$ cat config.mk
export PLATFORM = ihp-sg13g2
export DESIGN_NAME = word_gen_op_ctrl
export DESIGN_NICKNAME = d
export VERILOG_FILES = /design/src/rtl/word_gen_op_ctrl_pkg.sv /design/src/rtl/word_gen_carry_chain.sv /design/src/rtl/word_gen_op_ctrl.sv
export SDC_FILE = /design/constraint.sdc
export NUM_CORES = 1
export LEC_CHECK = 0
export ABC_AREA = 1
export ABC_CLOCK_PERIOD_IN_PS = 3950
export BUFFER_PORTS_ARGS = -buffer_cell sg13g2_buf_2
export CORE_UTILIZATION = 32
export CTS_BUF_LIST = sg13g2_buf_16
export CTS_CLUSTER_SIZE = 8
export DETAILED_ROUTE_END_ITERATION = 7
export SLEW_MARGIN = 30
export SYNTH_ARGS = -nofsm -noshare
export SYNTH_HDL_FRONTEND = slang
export SYNTH_SLANG_ARGS = --single-unit
$ cat constraint.sdc
create_clock -name OP_CLK -period 3.95 [get_ports OP_CLK]
set_input_delay 0.1975 -clock OP_CLK [delete_from_list [all_inputs] [get_ports OP_CLK]]
set_output_delay 0.1975 -clock OP_CLK [all_outputs]
set_load 0.005 [all_outputs]
$ cat src/rtl/word_gen_op_ctrl_pkg.sv
// Shared constants for the word generator: the operation state encoding
// seen by both this controller and the per-position range stages, and the
// default for the optional extra register stage.
package word_gen_op_ctrl_pkg;

  typedef enum logic [2:0] {
    OP_STATE_READY       = 3'd0,
    OP_STATE_START       = 3'd1,
    OP_STATE_EXTRA_STAGE = 3'd2,
    OP_STATE_NEXT_CHAR   = 3'd3,
    OP_STATE_NEXT_WORD   = 3'd4,  // reserved, never driven by the controller
    OP_STATE_DONE        = 3'd5
  } op_state_e;

  localparam int EXTRA_REGISTER_STAGE_DEFAULT = 1;
  localparam int NUM_RANGES_BITS              = 4;

endpackage

$ cat src/rtl/word_gen_carry_chain.sv
// Prefix-AND carry chain across the range stages.
//   load         : advance request for the fastest position (range 0)
//   num_ranges   : number of active ranges; positions at or above it are masked
//   range_carry  : per-range "at last char" flags
//   active       : per-range active mask
//   carry_in     : per-range advance enable
//   all_carry    : every active range is at its last char (final combination)
module word_gen_carry_chain #(
  parameter int RANGES_MAX = 8,
  parameter int NR_BITS    = 4
) (
  input  logic                  load,
  input  logic [NR_BITS-1:0]    num_ranges,
  input  logic [RANGES_MAX-1:0] range_carry,
  output logic [RANGES_MAX-1:0] active,
  output logic [RANGES_MAX-1:0] carry_in,
  output logic                  all_carry
);

  logic chain;

  always_comb begin
    active    = '0;
    carry_in  = '0;
    all_carry = 1'b1;
    chain     = load;
    for (int i = 0; i < RANGES_MAX; i++) begin
      if (i < int'(num_ranges)) begin
        active[i]   = 1'b1;
        carry_in[i] = chain;
        chain       = chain & range_carry[i];
        all_carry   = all_carry & range_carry[i];
      end
    end
  end

endmodule

$ cat src/rtl/word_gen_op_ctrl.sv
// Operation controller and word assembler for the range stages.
// Sequences op_state/op_en/carry_in into the ranges, captures their dout
// buses into a registered word with a valid/rd_en handshake, and returns
// the ranges to READY after the final combination.
//   OP_CLK, rstb   : clock, synchronous active-high reset
//   start          : start pulse (accepted in READY only)
//   num_ranges     : active range count, sampled on accepted start
//   op_state/op_en/carry_in : control to the range stages
//   range_carry/range_dout  : status/data from the range stages
//   word/word_valid/word_last/word_rd_en : output word handshake
//   op_done        : one-cycle completion pulse
//   word_count     : words emitted since the last accepted start
//
// state       | meaning
// READY       | idle, waiting for start
// START       | ranges reset to their first char
// EXTRA_STAGE | one cycle for the ranges' extra register stage
// NEXT_CHAR   | load a word whenever the output register is free
// DONE        | final word loaded, op_done pulse
module word_gen_op_ctrl
  import word_gen_op_ctrl_pkg::*;
#(
  parameter int CHAR_BITS            = 7,
  parameter int RANGES_MAX           = 8,
  parameter int EXTRA_REGISTER_STAGE = EXTRA_REGISTER_STAGE_DEFAULT,
  parameter int COUNT_BITS           = 32
) (
  input  logic                             OP_CLK,
  input  logic                             rstb,
  input  logic                             start,
  input  logic [NUM_RANGES_BITS-1:0]       num_ranges,
  output logic [2:0]                       op_state,
  output logic                             op_en,
  output logic [RANGES_MAX-1:0]            carry_in,
  input  logic [RANGES_MAX-1:0]            range_carry,
  input  logic [RANGES_MAX*CHAR_BITS-1:0]  range_dout,
  output logic [RANGES_MAX*CHAR_BITS-1:0]  word,
  output logic                             word_valid,
  output logic                             word_last,
  input  logic                             word_rd_en,
  output logic                             op_done,
  output logic [COUNT_BITS-1:0]            word_count
);

  localparam int WORD_W = RANGES_MAX * CHAR_BITS;

  op_state_e                  state_q, state_d;
  logic [NUM_RANGES_BITS-1:0] nr_q;
  logic                       load;
  logic                       all_carry;
  logic [RANGES_MAX-1:0]      active;
  logic [WORD_W-1:0]          word_d;

  // The output register is free when empty or being read this cycle.
  assign load = (state_q == OP_STATE_NEXT_CHAR) && (!word_valid || word_rd_en);

  word_gen_carry_chain #(
    .RANGES_MAX (RANGES_MAX),
    .NR_BITS    (NUM_RANGES_BITS)
  ) u_carry_chain (
    .load        (load),
    .num_ranges  (nr_q),
    .range_carry (range_carry),
    .active      (active),
    .carry_in    (carry_in),
    .all_carry   (all_carry)
  );

  always_comb begin
    word_d = '0;
    for (int i = 0; i < RANGES_MAX; i++) begin
      if (active[i]) begin
        word_d[i*CHAR_BITS +: CHAR_BITS] = range_dout[i*CHAR_BITS +: CHAR_BITS];
      end
    end
  end

  always_comb begin
    state_d = state_q;
    case (state_q)
      OP_STATE_READY: begin
        if (start) begin
          state_d = (num_ranges == '0) ? OP_STATE_DONE : OP_STATE_START;
        end
      end
      OP_STATE_START: begin
        state_d = (EXTRA_REGISTER_STAGE != 0) ? OP_STATE_EXTRA_STAGE
                                              : OP_STATE_NEXT_CHAR;
      end
      OP_STATE_EXTRA_STAGE: state_d = OP_STATE_NEXT_CHAR;
      OP_STATE_NEXT_CHAR: begin
        // The ranges wrap on the final advance; nothing reads them afterwards.
        if (load && all_carry) state_d = OP_STATE_DONE;
      end
      OP_STATE_DONE: state_d = OP_STATE_READY;
      default:       state_d = OP_STATE_READY;
    endcase
  end

  assign op_state = state_q;
  assign op_en    = load;
  assign op_done  = (state_q == OP_STATE_DONE);

  always_ff @(posedge OP_CLK) begin
    if (rstb) begin
      state_q    <= OP_STATE_READY;
      nr_q       <= '0;
      word       <= '0;
      word_valid <= 1'b0;
      word_last  <= 1'b0;
      word_count <= '0;
    end else begin
      state_q <= state_d;
      if (state_q == OP_STATE_READY && start) begin
        word_count <= '0;
        if (num_ranges != '0) nr_q <= num_ranges;
      end
      if (load) begin
        word       <= word_d;
        word_valid <= 1'b1;
        word_last  <= all_carry;
        word_count <= word_count + COUNT_BITS'(1);
      end else if (word_valid && word_rd_en) begin
        word_valid <= 1'b0;
        word_last  <= 1'b0;
      end
    end
  end

endmodule

* After elaboration in Yosys (flattened, before gate mapping)
Index checks and enable logic that the tools add are counted. Widths: inputs -> output; s select.
Storage, ports and cells: flip-flop bits (word level) 97, input bits 72, logic and storage cells 96
Cells by class: add/subtract/negate cells 1, magnitude comparators 8, equality and inequality tests 6, multiplexer cells 48, bitwise operators 14, reduce and logical (&&, ||, !) cells 13
Operator list (number):
- $mux 32 | 2
- $mux 7 | 8
- $mux 1 | 34
- $add 32x1->32 const B | 1
- $lt 3x4->1 const A | 4
- $and 1x1->1 | 14
- $pmux 3 s4 | 1
- $mux 3 | 3
- $lt 1x4->1 const A | 2
- $lt 2x4->1 const A | 2
- $eq 3x2->1 const B | 2
- $logic_and 1x1->1 | 4
- $logic_not 4->1 | 1
- $reduce_and 2->1 | 2
- $reduce_bool 2->1 | 2
- $reduce_bool 4->1 | 1
- $eq 3x1->1 const B | 1
- $eq 3x3->1 const B | 1
- $logic_not 3->1 | 1
- $ne 2x1->1 const B | 1
- $ne 2x2->1 const B | 1
- $logic_not 1->1 | 1
- $logic_or 1x1->1 | 1

* Longest topological paths before layout
Gate-level depths: netlist (run 1).
word-level depth 19, depth in mapped cells 16

* Cells and area by module
A second synthesis (run 1) with hierarchy kept.
Unflattened totals: cell total of the unflattened synthesis 581, area total of the unflattened synthesis 8772.6 um2
By module, submodules not included:
- word_gen_op_ctrl | instances 1, cells an instance 532, area each 8382.5 um2
- word_gen_carry_chain | instances 1, cells an instance 49, area each 390.1 um2

* Worst setup path after synthesis (run 1)
No wires, ideal clock.
path type reg2reg, start point register word_count[0], end point register word_count[31], arrival time 1.516 ns, required time 3.830 ns, setup slack 2.314 ns, stages on the path, launching flop included 14, buffers on the path 0, cell sequence dfrbpq_1 nand2_2 inv_4 nand2_2 nor2b_2 nand4_1 nor3_2 nand4_1 nor3_2 nand4_1 nor3_2 nand2_2 nand2_1 nor2b_2
On the way: word-level cells in the longest chain between the ends 2
RTL lines:
- start: declaration | RTL line word_gen_op_ctrl.sv:42 | output logic [COUNT_BITS-1:0] word_count
- start signal: assignment | RTL line word_gen_op_ctrl.sv:122 | word_count <= word_count + COUNT_BITS'(1);
- $add 32x1->32 | RTL line word_gen_op_ctrl.sv:122
- $mux 32 | RTL line word_gen_op_ctrl.sv:118 | if (load) begin
No other way between the ends. A chain may end at the register's enable or synchronous reset.

* Final worst setup path (run 1)
start point register state_q[1], in the netlist op_state[1], end point output carry_in[7]
On the way: word-level cells in the longest chain between the ends 17
RTL lines:
- start: declaration | RTL line word_gen_op_ctrl.sv:47 | op_state_e state_q, state_d;
- start signal: assignment | RTL line word_gen_op_ctrl.sv:113 | state_q <= state_d;
- $eq 3x2->1 * | RTL line word_gen_op_ctrl.sv:55 | assign load = (state_q == OP_STATE_NEXT_CHAR) && (!word_valid || word_rd_en);
- $logic_and 1x1->1 * | RTL line word_gen_op_ctrl.sv:55
- $and 1x1->1 | RTL line word_gen_carry_chain.sv:31 | chain = chain & range_carry[i];
- $mux 1 * | RTL line word_gen_carry_chain.sv:28 | if (i < int'(num_ranges)) begin
- $and 1x1->1 | RTL line word_gen_carry_chain.sv:31
- $mux 1 * | RTL line word_gen_carry_chain.sv:28
- $and 1x1->1 | RTL line word_gen_carry_chain.sv:31
- $mux 1 * | RTL line word_gen_carry_chain.sv:28
- $and 1x1->1 | RTL line word_gen_carry_chain.sv:31
- $mux 1 * | RTL line word_gen_carry_chain.sv:28
- $and 1x1->1 | RTL line word_gen_carry_chain.sv:31
- $mux 1 * | RTL line word_gen_carry_chain.sv:28
- $and 1x1->1 | RTL line word_gen_carry_chain.sv:31
- $mux 1 * | RTL line word_gen_carry_chain.sv:28
- $and 1x1->1 | RTL line word_gen_carry_chain.sv:31
- $mux 1 * (2 in series) | RTL line word_gen_carry_chain.sv:28
- end: declaration | RTL line word_gen_op_ctrl.sv:34 | output logic [RANGES_MAX-1:0] carry_in,
Every way passes the cells marked *; elsewhere a longest branch is shown, timed or not.

==> out/results.tsv, run 1 <==
stage	metric	value	unit
clocking	cts repair resizes	0	
place	setup slack at placement	1.87	ns
clocking	CTS tree	done	
synthesis	Yosys warnings	1	
setup_path	Critical Path End Type	primary output	
floorplanning	die area	0.0382	mm^2
power_and_ir_drop	Comb pwr share	8.0	%
place	Routability Congestion	0.601	
setup_path	required time worst endpoint	3.75	ns
route	Iteration-0 DRC Markers	136	
route	Vias/cell	5.06	
finish	commonest non-fill, non-tap cell in the layout	buf_2	
power_and_ir_drop	sw frac	17.7	%
sta	Slew headroom	82.2	%
clocking	Setup Fix Bufs, Post-CTS	0	
route	DRC violations left	0	
clocking	CTS max path bufs	2	
floorplanning	Core ar.	0.0254	mm^2
grt	GRT Residual Overflow	0	
floorplanning	Die W	196	um
floorplanning	Tapcells	0	
floorplanning	Die H	196	um
finish	final core utilization	45.1	%
grt	gr usage total	7.11	%
route	WL per Instance	24.1	um
setup_path	CP startpoint	op_state[1]	
sta	Setup-failing EPs final	0	
sta	Final Critical Period	2.06	ns
route	1st-pass router iterations	4	
clocking	CTS buffer count	17	
power_and_ir_drop	Net Switching	0.451	mW
setup_path	startpoint types	register	
sta	Max Freq	485	MHz
clocking	Worst-path clk slew	0.03	ns
hold_path	hold depth	3	
finish	n_diodes	0	
power_and_ir_drop	P_leak	924	nW
power_and_ir_drop	overall power	2.55	mW
outcome	failing checks	max-fanout violations	
grt	antenna violations before repair	0	
hold_path	worst hold endpoint	word[19]	
floorplanning	io pins	175	
synthesis	register area share after synthesis	57.6	%
hold_path	Worst Min Path Start	range_dout[19]	
setup_path	Worst Path Arrival	1.86	ns
grt	global-route wire length before repair	30700	um
power_and_ir_drop	sequential power share	55.1	%
setup_path	RR Endpoint	op_state[2]	
floorplanning	num rows	42	
setup_path	Max FO, Critical Path	8	
place	placed cells	796	
power_and_ir_drop	PD cells	222	mW/mm^2
finish	Layout Nets	887	
sta	final setup TNS	0	ns
setup_path	Worst R2R Start	op_state[1]	
outcome	status	complete, but fails checks	
sta	Tcrit/Tclk final	52.2	%
finish	Area Growth Syn to Fin	38.9	%
clocking	# hold bufs at CTS	0	
sta	Worst-Margin Slew	0.446	ns
clocking	clk sinks	97	
hold_path	Hold Path Class	in -> reg	
setup_path	R2R cell count	14	
sta	PnR worst setup slack	1.89	ns
synthesis	FF+latch count, synth	97	
place	input/output buffers	174	
sta	Max Clock Skew	0.0188	ns
power_and_ir_drop	Peak VDD IR	2.39	mV
finish	fill count	1577	
route	via count	4193	
sta	Fin. Hold Viols	0	
run	# Max-Cap Violations	0	
power_and_ir_drop	cell internal pwr	2.10	mW
sta	final slew viol count	0	
finish	layout cell share with drive strength beyond 1	25.2	%
synthesis	post-synth cell types	25	
grt	largest net degree at the start of global routing	17	
sta	max-fanout violation count	1	
setup_path	worst setup path category	reg -> out	
synthesis	Avg Inst Size Synth	16.0	um^2
clocking	H-tree depth	4	
finish	commonest non-fill, non-tap cells in the layout	buf_2 (174), dfrbpq_1 (97), tiehi (97), nor2_1 (95), inv_1 (58)	
sta	RSZ-0062 raised after global routing	no	
synthesis	mapped cell area	0.00825	mm^2
clocking	Root Buffer	buf_16	
power_and_ir_drop	Clk network pwr share	36.9	%
finish	Post-Layout Cell Count	828	
setup_path	R2R setup slack	1.96	ns
floorplanning	starting utilization of the core area	32.5	%
place	Final HPWL DP	16300	um
synthesis	Mapped Cells	515	
clocking	worst skew pair latency	0.23	ns
grt	vias in the first global route	4557	
route	final wirelength	20000	um
route	post-route ant nets	0	
==> area by class of cell <==
class | instances | area [um^2] | share of cell area [%]
timing repair buffer | 212 | 1850 | 16.2
clock inverter | 15 | 81.6 | 0.713
tie | 97 | 704 | 6.15
sequential | 97 | 4750 | 41.5
multi-input combinational | 343 | 3030 | 26.4
inverter | 47 | 267 | 2.33
clock buffer | 17 | 771 | 6.73
==> metrics by stage <==
step | hold WS (ns) | cell area (um^2)
6_report | 0.159 | 11500
5_1_grt | 0.104 | 11500
4_1_cts | 0.123 | 11500
3_5_place_dp | 0.303 | 10600
3_3_place_gp | 0.301 | 10600
2_1_floorplan | 0.280 | 8940
==> state kept, by name, summed over array words and instances, names as in the netlist <==
signal      count
word_count     32
word_last       1
nr_q            4
word           56
word_valid      1
op_state        3
==> power groups by stage <==
stage | Combinational, mW | Clock, mW | Sequential [mW]
final | 0.204 | 0.940 | 1.40
after global routing | 0.231 | 1.00 | 1.41
after CTS | 0.207 | 0.965 | 1.40
after detailed placement | 0.206 | 0 | 1.42
after global placement | 0.204 | 0 | 1.41
after floorplan | 0.106 | 0 | 1.41
==> critical path, cell delays in order (launching register included) <==
cell and delay [ns]:
dfrbpq_1 0.21, nand2_1 0.08, nor2_1 0.14, nand2_1 0.25, inv_1 0.24, o21ai_1 0.13
a221oi_1 0.14, o21ai_1 0.14, nor3_2 0.10, and3_1 0.13, buf_2 0.09
==> kinds of logic (layout without fill, tap and decap cells) <==
| logic type | after synthesis | count (layout) | synth area share (%) |
|---|---|---|---|
| AND/OR/NAND/NOR | 231 | 231 | 22.9 |
| AO/OA/AOI/OAI | 111 | 111 | 13.6 |
| flip-flops | 97 | 97 | 57.6 |
| buffers and inverters | 74 | 291 | 5.61 |
| other | 1 | 97 | 0.0880 |
| XOR/XNOR | 1 | 1 | 0.176 |
==> how the worst max path moves through the flow <==
stage                           endpoint  cells past startpoint
final                        carry_in[7]                     10
after global routing         carry_in[6]                     11
after CTS                    carry_in[7]                     10
after detailed placement     op_state[2]                     14
after global placement       op_state[2]                     14
after floorplan           word_count[31]                     13
==> synth_stat cells <==
master / count / share of area, %
dfrbpq_1: 97 / 58
inv_1: 43 / 2.8
o21ai_1: 11 / 1.2
nor4_1: 2 / 0.26
nor2b_1: 7 / 0.77
nor3_1: 36 / 4.0
nand2b_1: 2 / 0.22
nor2_1: 95 / 8.4
a221oi_1: 9 / 1.6
a22oi_1: 38 / 5.0
nor2_2: 3 / 0.40
inv_2: 3 / 0.26
nand2_1: 56 / 4.9
nand4_1: 4 / 0.53
inv_4: 1 / 0.13
nand2_2: 5 / 0.66
buf_1: 27 / 2.4
nand3_1: 12 / 1.3
nor3_2: 4 / 0.79
and2_1: 2 / 0.22
and3_1: 1 / 0.15
nor2b_2: 2 / 0.31
tiehi: 1 / 0.088
xor2_1: 1 / 0.18
a21oi_1: 53 / 5.8
==> layer usage <==
layer	part of all wire, %	track usage (%)	wire length (um)	vias up
Metal5	0	0	0	-
Metal4	0.97	0.0578	193	0
Metal3	48	12.5	9650	33
Metal2	51	16.2	10100	1824
Metal1	-	-	-	2336
(Power assumes the default switching activity.)
==> run 2: changes to the inputs <==
--- a/config.mk
+++ b/config.mk
@@ -6,7 +6,7 @@
 export NUM_CORES = 1
 export LEC_CHECK = 0
 export ABC_AREA = 1
-export ABC_CLOCK_PERIOD_IN_PS = 3950
+export ABC_CLOCK_PERIOD_IN_PS = 1970
 export BUFFER_PORTS_ARGS = -buffer_cell sg13g2_buf_2
 export CORE_UTILIZATION = 32
 export CTS_BUF_LIST = sg13g2_buf_16
==> constraint.sdc (replaced) <==
create_clock -name OP_CLK -period 1.97 [get_ports OP_CLK]
set_input_delay 0.0985 -clock OP_CLK [delete_from_list [all_inputs] [get_ports OP_CLK]]
set_output_delay 0.0985 -clock OP_CLK [all_outputs]
set_load 0.005 [all_outputs]
==> out/results.tsv, run 2 (synthesis gave the netlist of run 1 again) <==
stage	metric	value	unit	change
outcome	status	complete, but fails checks		
outcome	failing checks	max-fanout violations		
finish	layout cell share with drive strength beyond 1	25.1	%	-0.18 points
place	Final HPWL DP	16600	um	+2.2%
setup_path	worst setup path category	reg -> reg		
sta	Worst-Margin Slew	0.468	ns	+0.0217 ns
place	placed cells	803		+0.88%
power_and_ir_drop	sequential power share	55.1	%	about the same
floorplanning	num rows	42		unchanged
route	DRC violations left	0		unchanged
clocking	H-tree depth	4		unchanged
clocking	clk sinks	97		unchanged
route	1st-pass router iterations	5		+1
floorplanning	Tapcells	0		unchanged
setup_path	Max FO, Critical Path	4		-4
hold_path	Hold Path Class	in -> reg		
finish	fill count	1564		-0.82%
setup_path	slowest stage delay, CP	0.22	ns	-0.03 ns
finish	Post-Layout Cell Count	838		+1.2%
grt	largest net degree at the start of global routing	17		unchanged
grt	gr usage total	7.23	%	+0.11 points
grt	GRT Residual Overflow	0		unchanged
route	via count	4294		+2.4%
power_and_ir_drop	PD cells	443	mW/mm^2	+99%
finish	Reg area	0.00475	mm^2	unchanged
power_and_ir_drop	Net Switching	0.900	mW	+99%
clocking	worst skew pair latency	0.22	ns	about the same
route	WL per Instance	24.3	um	+0.85%
setup_path	buffer and inverter count on the worst path	4		+2
sta	Fin. Hold Viols	0		unchanged
sta	final setup TNS	0	ns	unchanged
place	setup slack at placement	0.178	ns	-1.69 ns
finish	max reg flops	56		unchanged
setup_path	Crit-path slowest cell	dfrbpq_1		
sta	final slew viol count	0		unchanged
floorplanning	Die W	196	um	unchanged
finish	Layout Nets	897		+1.1%
setup_path	CP delay by family, top	simple AND/OR/NAND/NOR gates		
sta	max-fanout violation count	1		unchanged
finish	commonest non-fill, non-tap cells in the layout	buf_2 (175), dfrbpq_1 (97), tiehi (97), nor2_1 (95), inv_1 (58)		
clocking	# hold bufs at CTS	0		unchanged
finish	Largest regs	word (56), word_count (32), nr_q (4)		
clocking	CTS buffer count	17		unchanged
place	input/output buffers	174		unchanged
floorplanning	Die H	196	um	unchanged
power_and_ir_drop	sw frac	17.6	%	-0.087 points
sta	Setup-failing EPs final	0		unchanged
route	final wirelength	20400	um	+2.1%
setup_path	required time worst endpoint	2.06	ns	-1.69 ns
setup_path	Worst Path Arrival	1.88	ns	+0.02 ns
clocking	Setup Fix Bufs, Post-CTS	0		unchanged
clocking	CTS tree	done		
clocking	CTS max path bufs	2		unchanged
floorplanning	io pins	175		unchanged
clocking	Root Buffer	buf_16		
place	Routability Congestion	0.609		+1.4%
sta	Max Clock Skew	0.00753	ns	-0.0113 ns
run	# Max-Cap Violations	0		unchanged
power_and_ir_drop	Comb pwr share	8.2	%	+0.2 points
route	Iteration-0 DRC Markers	117		-14%
power_and_ir_drop	Peak VDD IR	6.53	mV	+170%
grt	global-route wire length before repair	31100	um	+1.5%
power_and_ir_drop	P_leak	922	nW	-0.18%
finish	n_diodes	0		unchanged
grt	vias in the first global route	4562		+0.11%
grt	antenna violations before repair	0		unchanged
clocking	cts repair resizes	0		unchanged
sta	Max Freq	559	MHz	
floorplanning	die area	0.0382	mm^2	unchanged
route	post-route ant nets	0		unchanged
finish	commonest non-fill, non-tap cell in the layout	buf_2		
power_and_ir_drop	overall power	5.11	mW	+100%
clocking	Worst-path clk slew	0.03	ns	about the same
finish	Top reg by flops	word		
floorplanning	Core ar.	0.0254	mm^2	unchanged
sta	Tcrit/Tclk final	90.9	%	
sta	Final Critical Period	1.79	ns	
power_and_ir_drop	Clk network pwr share	36.7	%	-0.2 points
setup_path	critical path, cell by cell	nand2_2 -> inv_4 -> nand2_2 -> nor2b_2 -> nand4_1 -> buf_2 -> nor3_2 -> nand4_1 -> nor3_2 -> nand4_1 -> nor3_2 -> buf_1 -> inv_1 -> a21oi_1		
sta	RSZ-0062 raised after global routing	no		
route	Vias/cell	5.12		+1.2%
setup_path	Critical Path End Type	register		
sta	Slew headroom	81.3	%	-0.87 points
power_and_ir_drop	cell internal pwr	4.21	mW	+100%
setup_path	startpoint types	register		
finish	area of the multi-input gates	0.00303	mm^2	unchanged
finish	Area Growth Syn to Fin	39.8	%	
sta	PnR worst setup slack	0.180	ns	-1.71 ns
floorplanning	starting utilization of the core area	32.5	%	unchanged
==> run 2: cell types whose count changed in the layout (fill, tap and decap cells not counted) <==
cell / before / now
buf_1: 38 / 47
buf_2: 174 / 175
==> run 2: final timing paths <==
kind	cells past startpoint	slack, ns	startpoint	to
min reg2reg	1	0.31	word_count[26]	word_count[26]
min	3	0.07	range_dout[28]	word[28]
max	14	0.18	word_count[0]	word_count[30]
max reg2reg	14	0.18	word_count[0]	word_count[30]
==> run 2: power by group through the flow <==
stage               Sequential (mW)  Combinational [mW]  Clock (mW)
global route                   2.82               0.474        2.00
floorplan                      2.83               0.213           0
CTS                            2.82               0.421        1.92
global placement               2.84               0.417           0
detailed placement             2.84               0.419           0
finish                         2.82               0.417        1.87
==> run 2: worst min-delay path: stages <==
cell	delay, ns
buf_2	0.06
a22oi_1	0.06
nor2_1	0.03
==> run 2: per-layer routing <==
metal	vias to the layer above	wire [um]	global-route usage (%)
Metal5	-	53	0.0634
Metal4	2	293	0.0116
Metal3	49	9630	12.4
Metal2	1887	10400	16.9
Metal1	2356	-	-
==> run 2: stage by stage <==
step | utilization (%) | instance area [um^2] | hold slack [ns]
6_report | 45.4 | 11500 | 0.0694
5_1_grt | 45.4 | 11500 | 0.0290
3_3_place_gp | 42.0 | 10700 | 0.287
2_1_floorplan | - | 8940 | 0.213
3_5_place_dp | 42.0 | 10700 | 0.289
4_1_cts | 45.3 | 11500 | 0.0304
==> run 2: final cells by class <==
type	count	area share [%]
clock buffers	17	6.69
clock inverters	15	0.708
inverters	47	2.31
multi-input cells	343	26.2
flip-flops and latches	97	41.2
tie cells	97	6.11
repair buffers	222	16.7
==> run 3: changes to the inputs <==
--- a/config.mk
+++ b/config.mk
@@ -8,6 +8,7 @@
 export ABC_AREA = 1
 export ABC_CLOCK_PERIOD_IN_PS = 1970
 export BUFFER_PORTS_ARGS = -buffer_cell sg13g2_buf_2
+export CORE_MARGIN = 22
 export CORE_UTILIZATION = 32
 export CTS_BUF_LIST = sg13g2_buf_16
 export CTS_CLUSTER_SIZE = 8
==> out/results.tsv, run 3 (synthesis gave the netlist of run 1 again) <==
stage	metric	value	unit	change
outcome	status	complete, but fails checks		
outcome	failing checks	max-fanout violations		
floorplanning	Die W	205	um	+4.6%
floorplanning	Core ar.	0.0255	mm^2	+0.30%
finish	Largest regs	word (56), word_count (32), nr_q (4)		
setup_path	worst setup path category	reg -> reg		
finish	layout cell share with drive strength beyond 1	25.7	%	+0.65 points
clocking	CTS max path bufs	2		unchanged
hold_path	Hold Path Class	in -> reg		
sta	Fin. Hold Viols	0		unchanged
grt	global-route wire length before repair	32400	um	+4.1%
finish	commonest non-fill, non-tap cell in the layout	buf_2		
sta	max-fanout violation count	1		unchanged
power_and_ir_drop	overall power	5.13	mW	+0.43%
clocking	CTS tree	done		
finish	Layout Nets	903		+0.67%
clocking	clk sinks	97		unchanged
route	Iteration-0 DRC Markers	132		+13%
clocking	H-tree depth	4		unchanged
floorplanning	Die H	205	um	+4.6%
floorplanning	starting utilization of the core area	32.4	%	-0.097 points
sta	Max Freq	547	MHz	-2.0%
route	via count	4403		+2.5%
place	Final HPWL DP	18100	um	+8.7%
sta	Max Clock Skew	0.00472	ns	-0.00281 ns
finish	commonest non-fill, non-tap cells in the layout	buf_2 (174), tiehi (97), nor2_1 (94), dfrbpq_1 (91), inv_1 (58)		
finish	n_diodes	0		unchanged
place	input/output buffers	174		unchanged
clocking	CTS buffer count	17		unchanged
sta	Setup-failing EPs final	0		unchanged
power_and_ir_drop	Peak VDD IR	9.20	mV	+41%
floorplanning	Tapcells	0		unchanged
run	# Max-Cap Violations	0		unchanged
floorplanning	die area	0.0418	mm^2	+9.4%
route	final wirelength	22000	um	+7.8%
setup_path	startpoint types	register		
power_and_ir_drop	PD cells	442	mW/mm^2	about the same
sta	worst hold slack	0.0698	ns	+0.000442 ns
sta	Final Critical Period	1.83	ns	+0.0366 ns
floorplanning	num rows	42		unchanged
grt	vias in the first global route	4563		+0.022%
clocking	Worst-path clk slew	0.03	ns	about the same
clocking	# hold bufs at CTS	0		unchanged
sta	Worst-Margin Slew	0.445	ns	-0.0226 ns
finish	Top reg by flops	word		
grt	gr usage total	7.05	%	-0.18 points
finish	max reg flops	56		unchanged
route	post-route ant nets	0		unchanged
route	DRC violations left	0		unchanged
finish	fill count	1586		+1.4%
route	WL per Instance	26.0	um	+7.0%
finish	final core utilization	45.5	%	+0.099 points
finish	Area Growth Syn to Fin	40.5	%	
route	1st-pass router iterations	4		-1
setup_path	Critical Path End Type	register		
grt	GRT Residual Overflow	0		unchanged
setup_path	required time worst endpoint	2.06	ns	about the same
clocking	worst skew pair latency	0.22	ns	about the same
sta	Tcrit/Tclk final	92.7	%	+1.9 points
setup_path	Worst Path Arrival	1.92	ns	+0.04 ns
sta	final slew viol count	0		unchanged
setup_path	Max FO, Critical Path	4		unchanged
sta	Slew headroom	82.2	%	+0.90 points
grt	antenna violations before repair	0		unchanged
clocking	Root Buffer	buf_16		
route	Vias/cell	5.22		+1.8%
power_and_ir_drop	P_leak	916	nW	-0.64%
grt	largest net degree at the start of global routing	17		unchanged
floorplanning	io pins	175		unchanged
place	Routability Congestion	0.607		-0.36%
-- run 3: final timing paths --
kind,start,cells past startpoint,to,slack (ns)
max,word_count[8],13,word_count[29],0.14
min,range_dout[1],3,word[1],0.07
max reg2reg,word_count[8],13,word_count[29],0.14
min reg2reg,word_count[26],1,word_count[26],0.30
-- run 3: layout make-up --
type	instances	area, um^2	area share [%]
clock buffers	17	771	6.65
clock inverters	15	81.6	0.704
inverters	47	267	2.30
multi-input cells	343	3030	26.2
flip-flops and latches	97	4760	41.1
tie cells	97	704	6.07
repair buffers	228	1970	17.0
-- run 3: power breakdown --
part	internal, mW	switching, mW
registers	2.78	0.0317
clock network	1.27	0.621
logic	0.158	0.267
total	4.21	0.920
-- run 3: what timing repair did --
action,in CTS,in global routing
endpoints found under the setup margin,0,4
setup buffers,0,7
endpoints found under the hold margin,0,0
resized for setup,0,8
-- run 3: worst max-delay path, stage by stage (launching register included) --
cell and delay, ns:
dfrbpq_1 0.21, nand2_2 0.06, nor2_2 0.09, nand2_2 0.06, nor2_2 0.06, nand4_1 0.16, nor3_2 0.13, nand4_1 0.18
nor3_2 0.16, nand4_1 0.20, buf_1 0.12, nor2_2 0.09, nand3_1 0.09, a21oi_1 0.08
-- run 3: layer usage --
layer   share of wire [%]  track usage, %  routed length, um  up-vias
Metal1                  -               -                  -     2365
Metal2                 53            16.9              11600     1992
Metal3                 46            11.8              10100       46
Metal4                1.2          0.0851                265        0
Metal5                  0               0                  0        -
-- run 3: stage by stage --
step / worst slack, ns / area, um^2 / cells / TNS, ns
6_report: 0.143 / 11600 / 844 / 0
5_1_grt: -0.0312 / 11600 / 844 / -0.0834
3_3_place_gp: 0.192 / 10700 / 805 / 0
4_1_cts: 0.132 / 11500 / 837 / 0
3_5_place_dp: 0.160 / 10700 / 805 / 0
2_1_floorplan: 0.334 / 8940 / 611 / 0
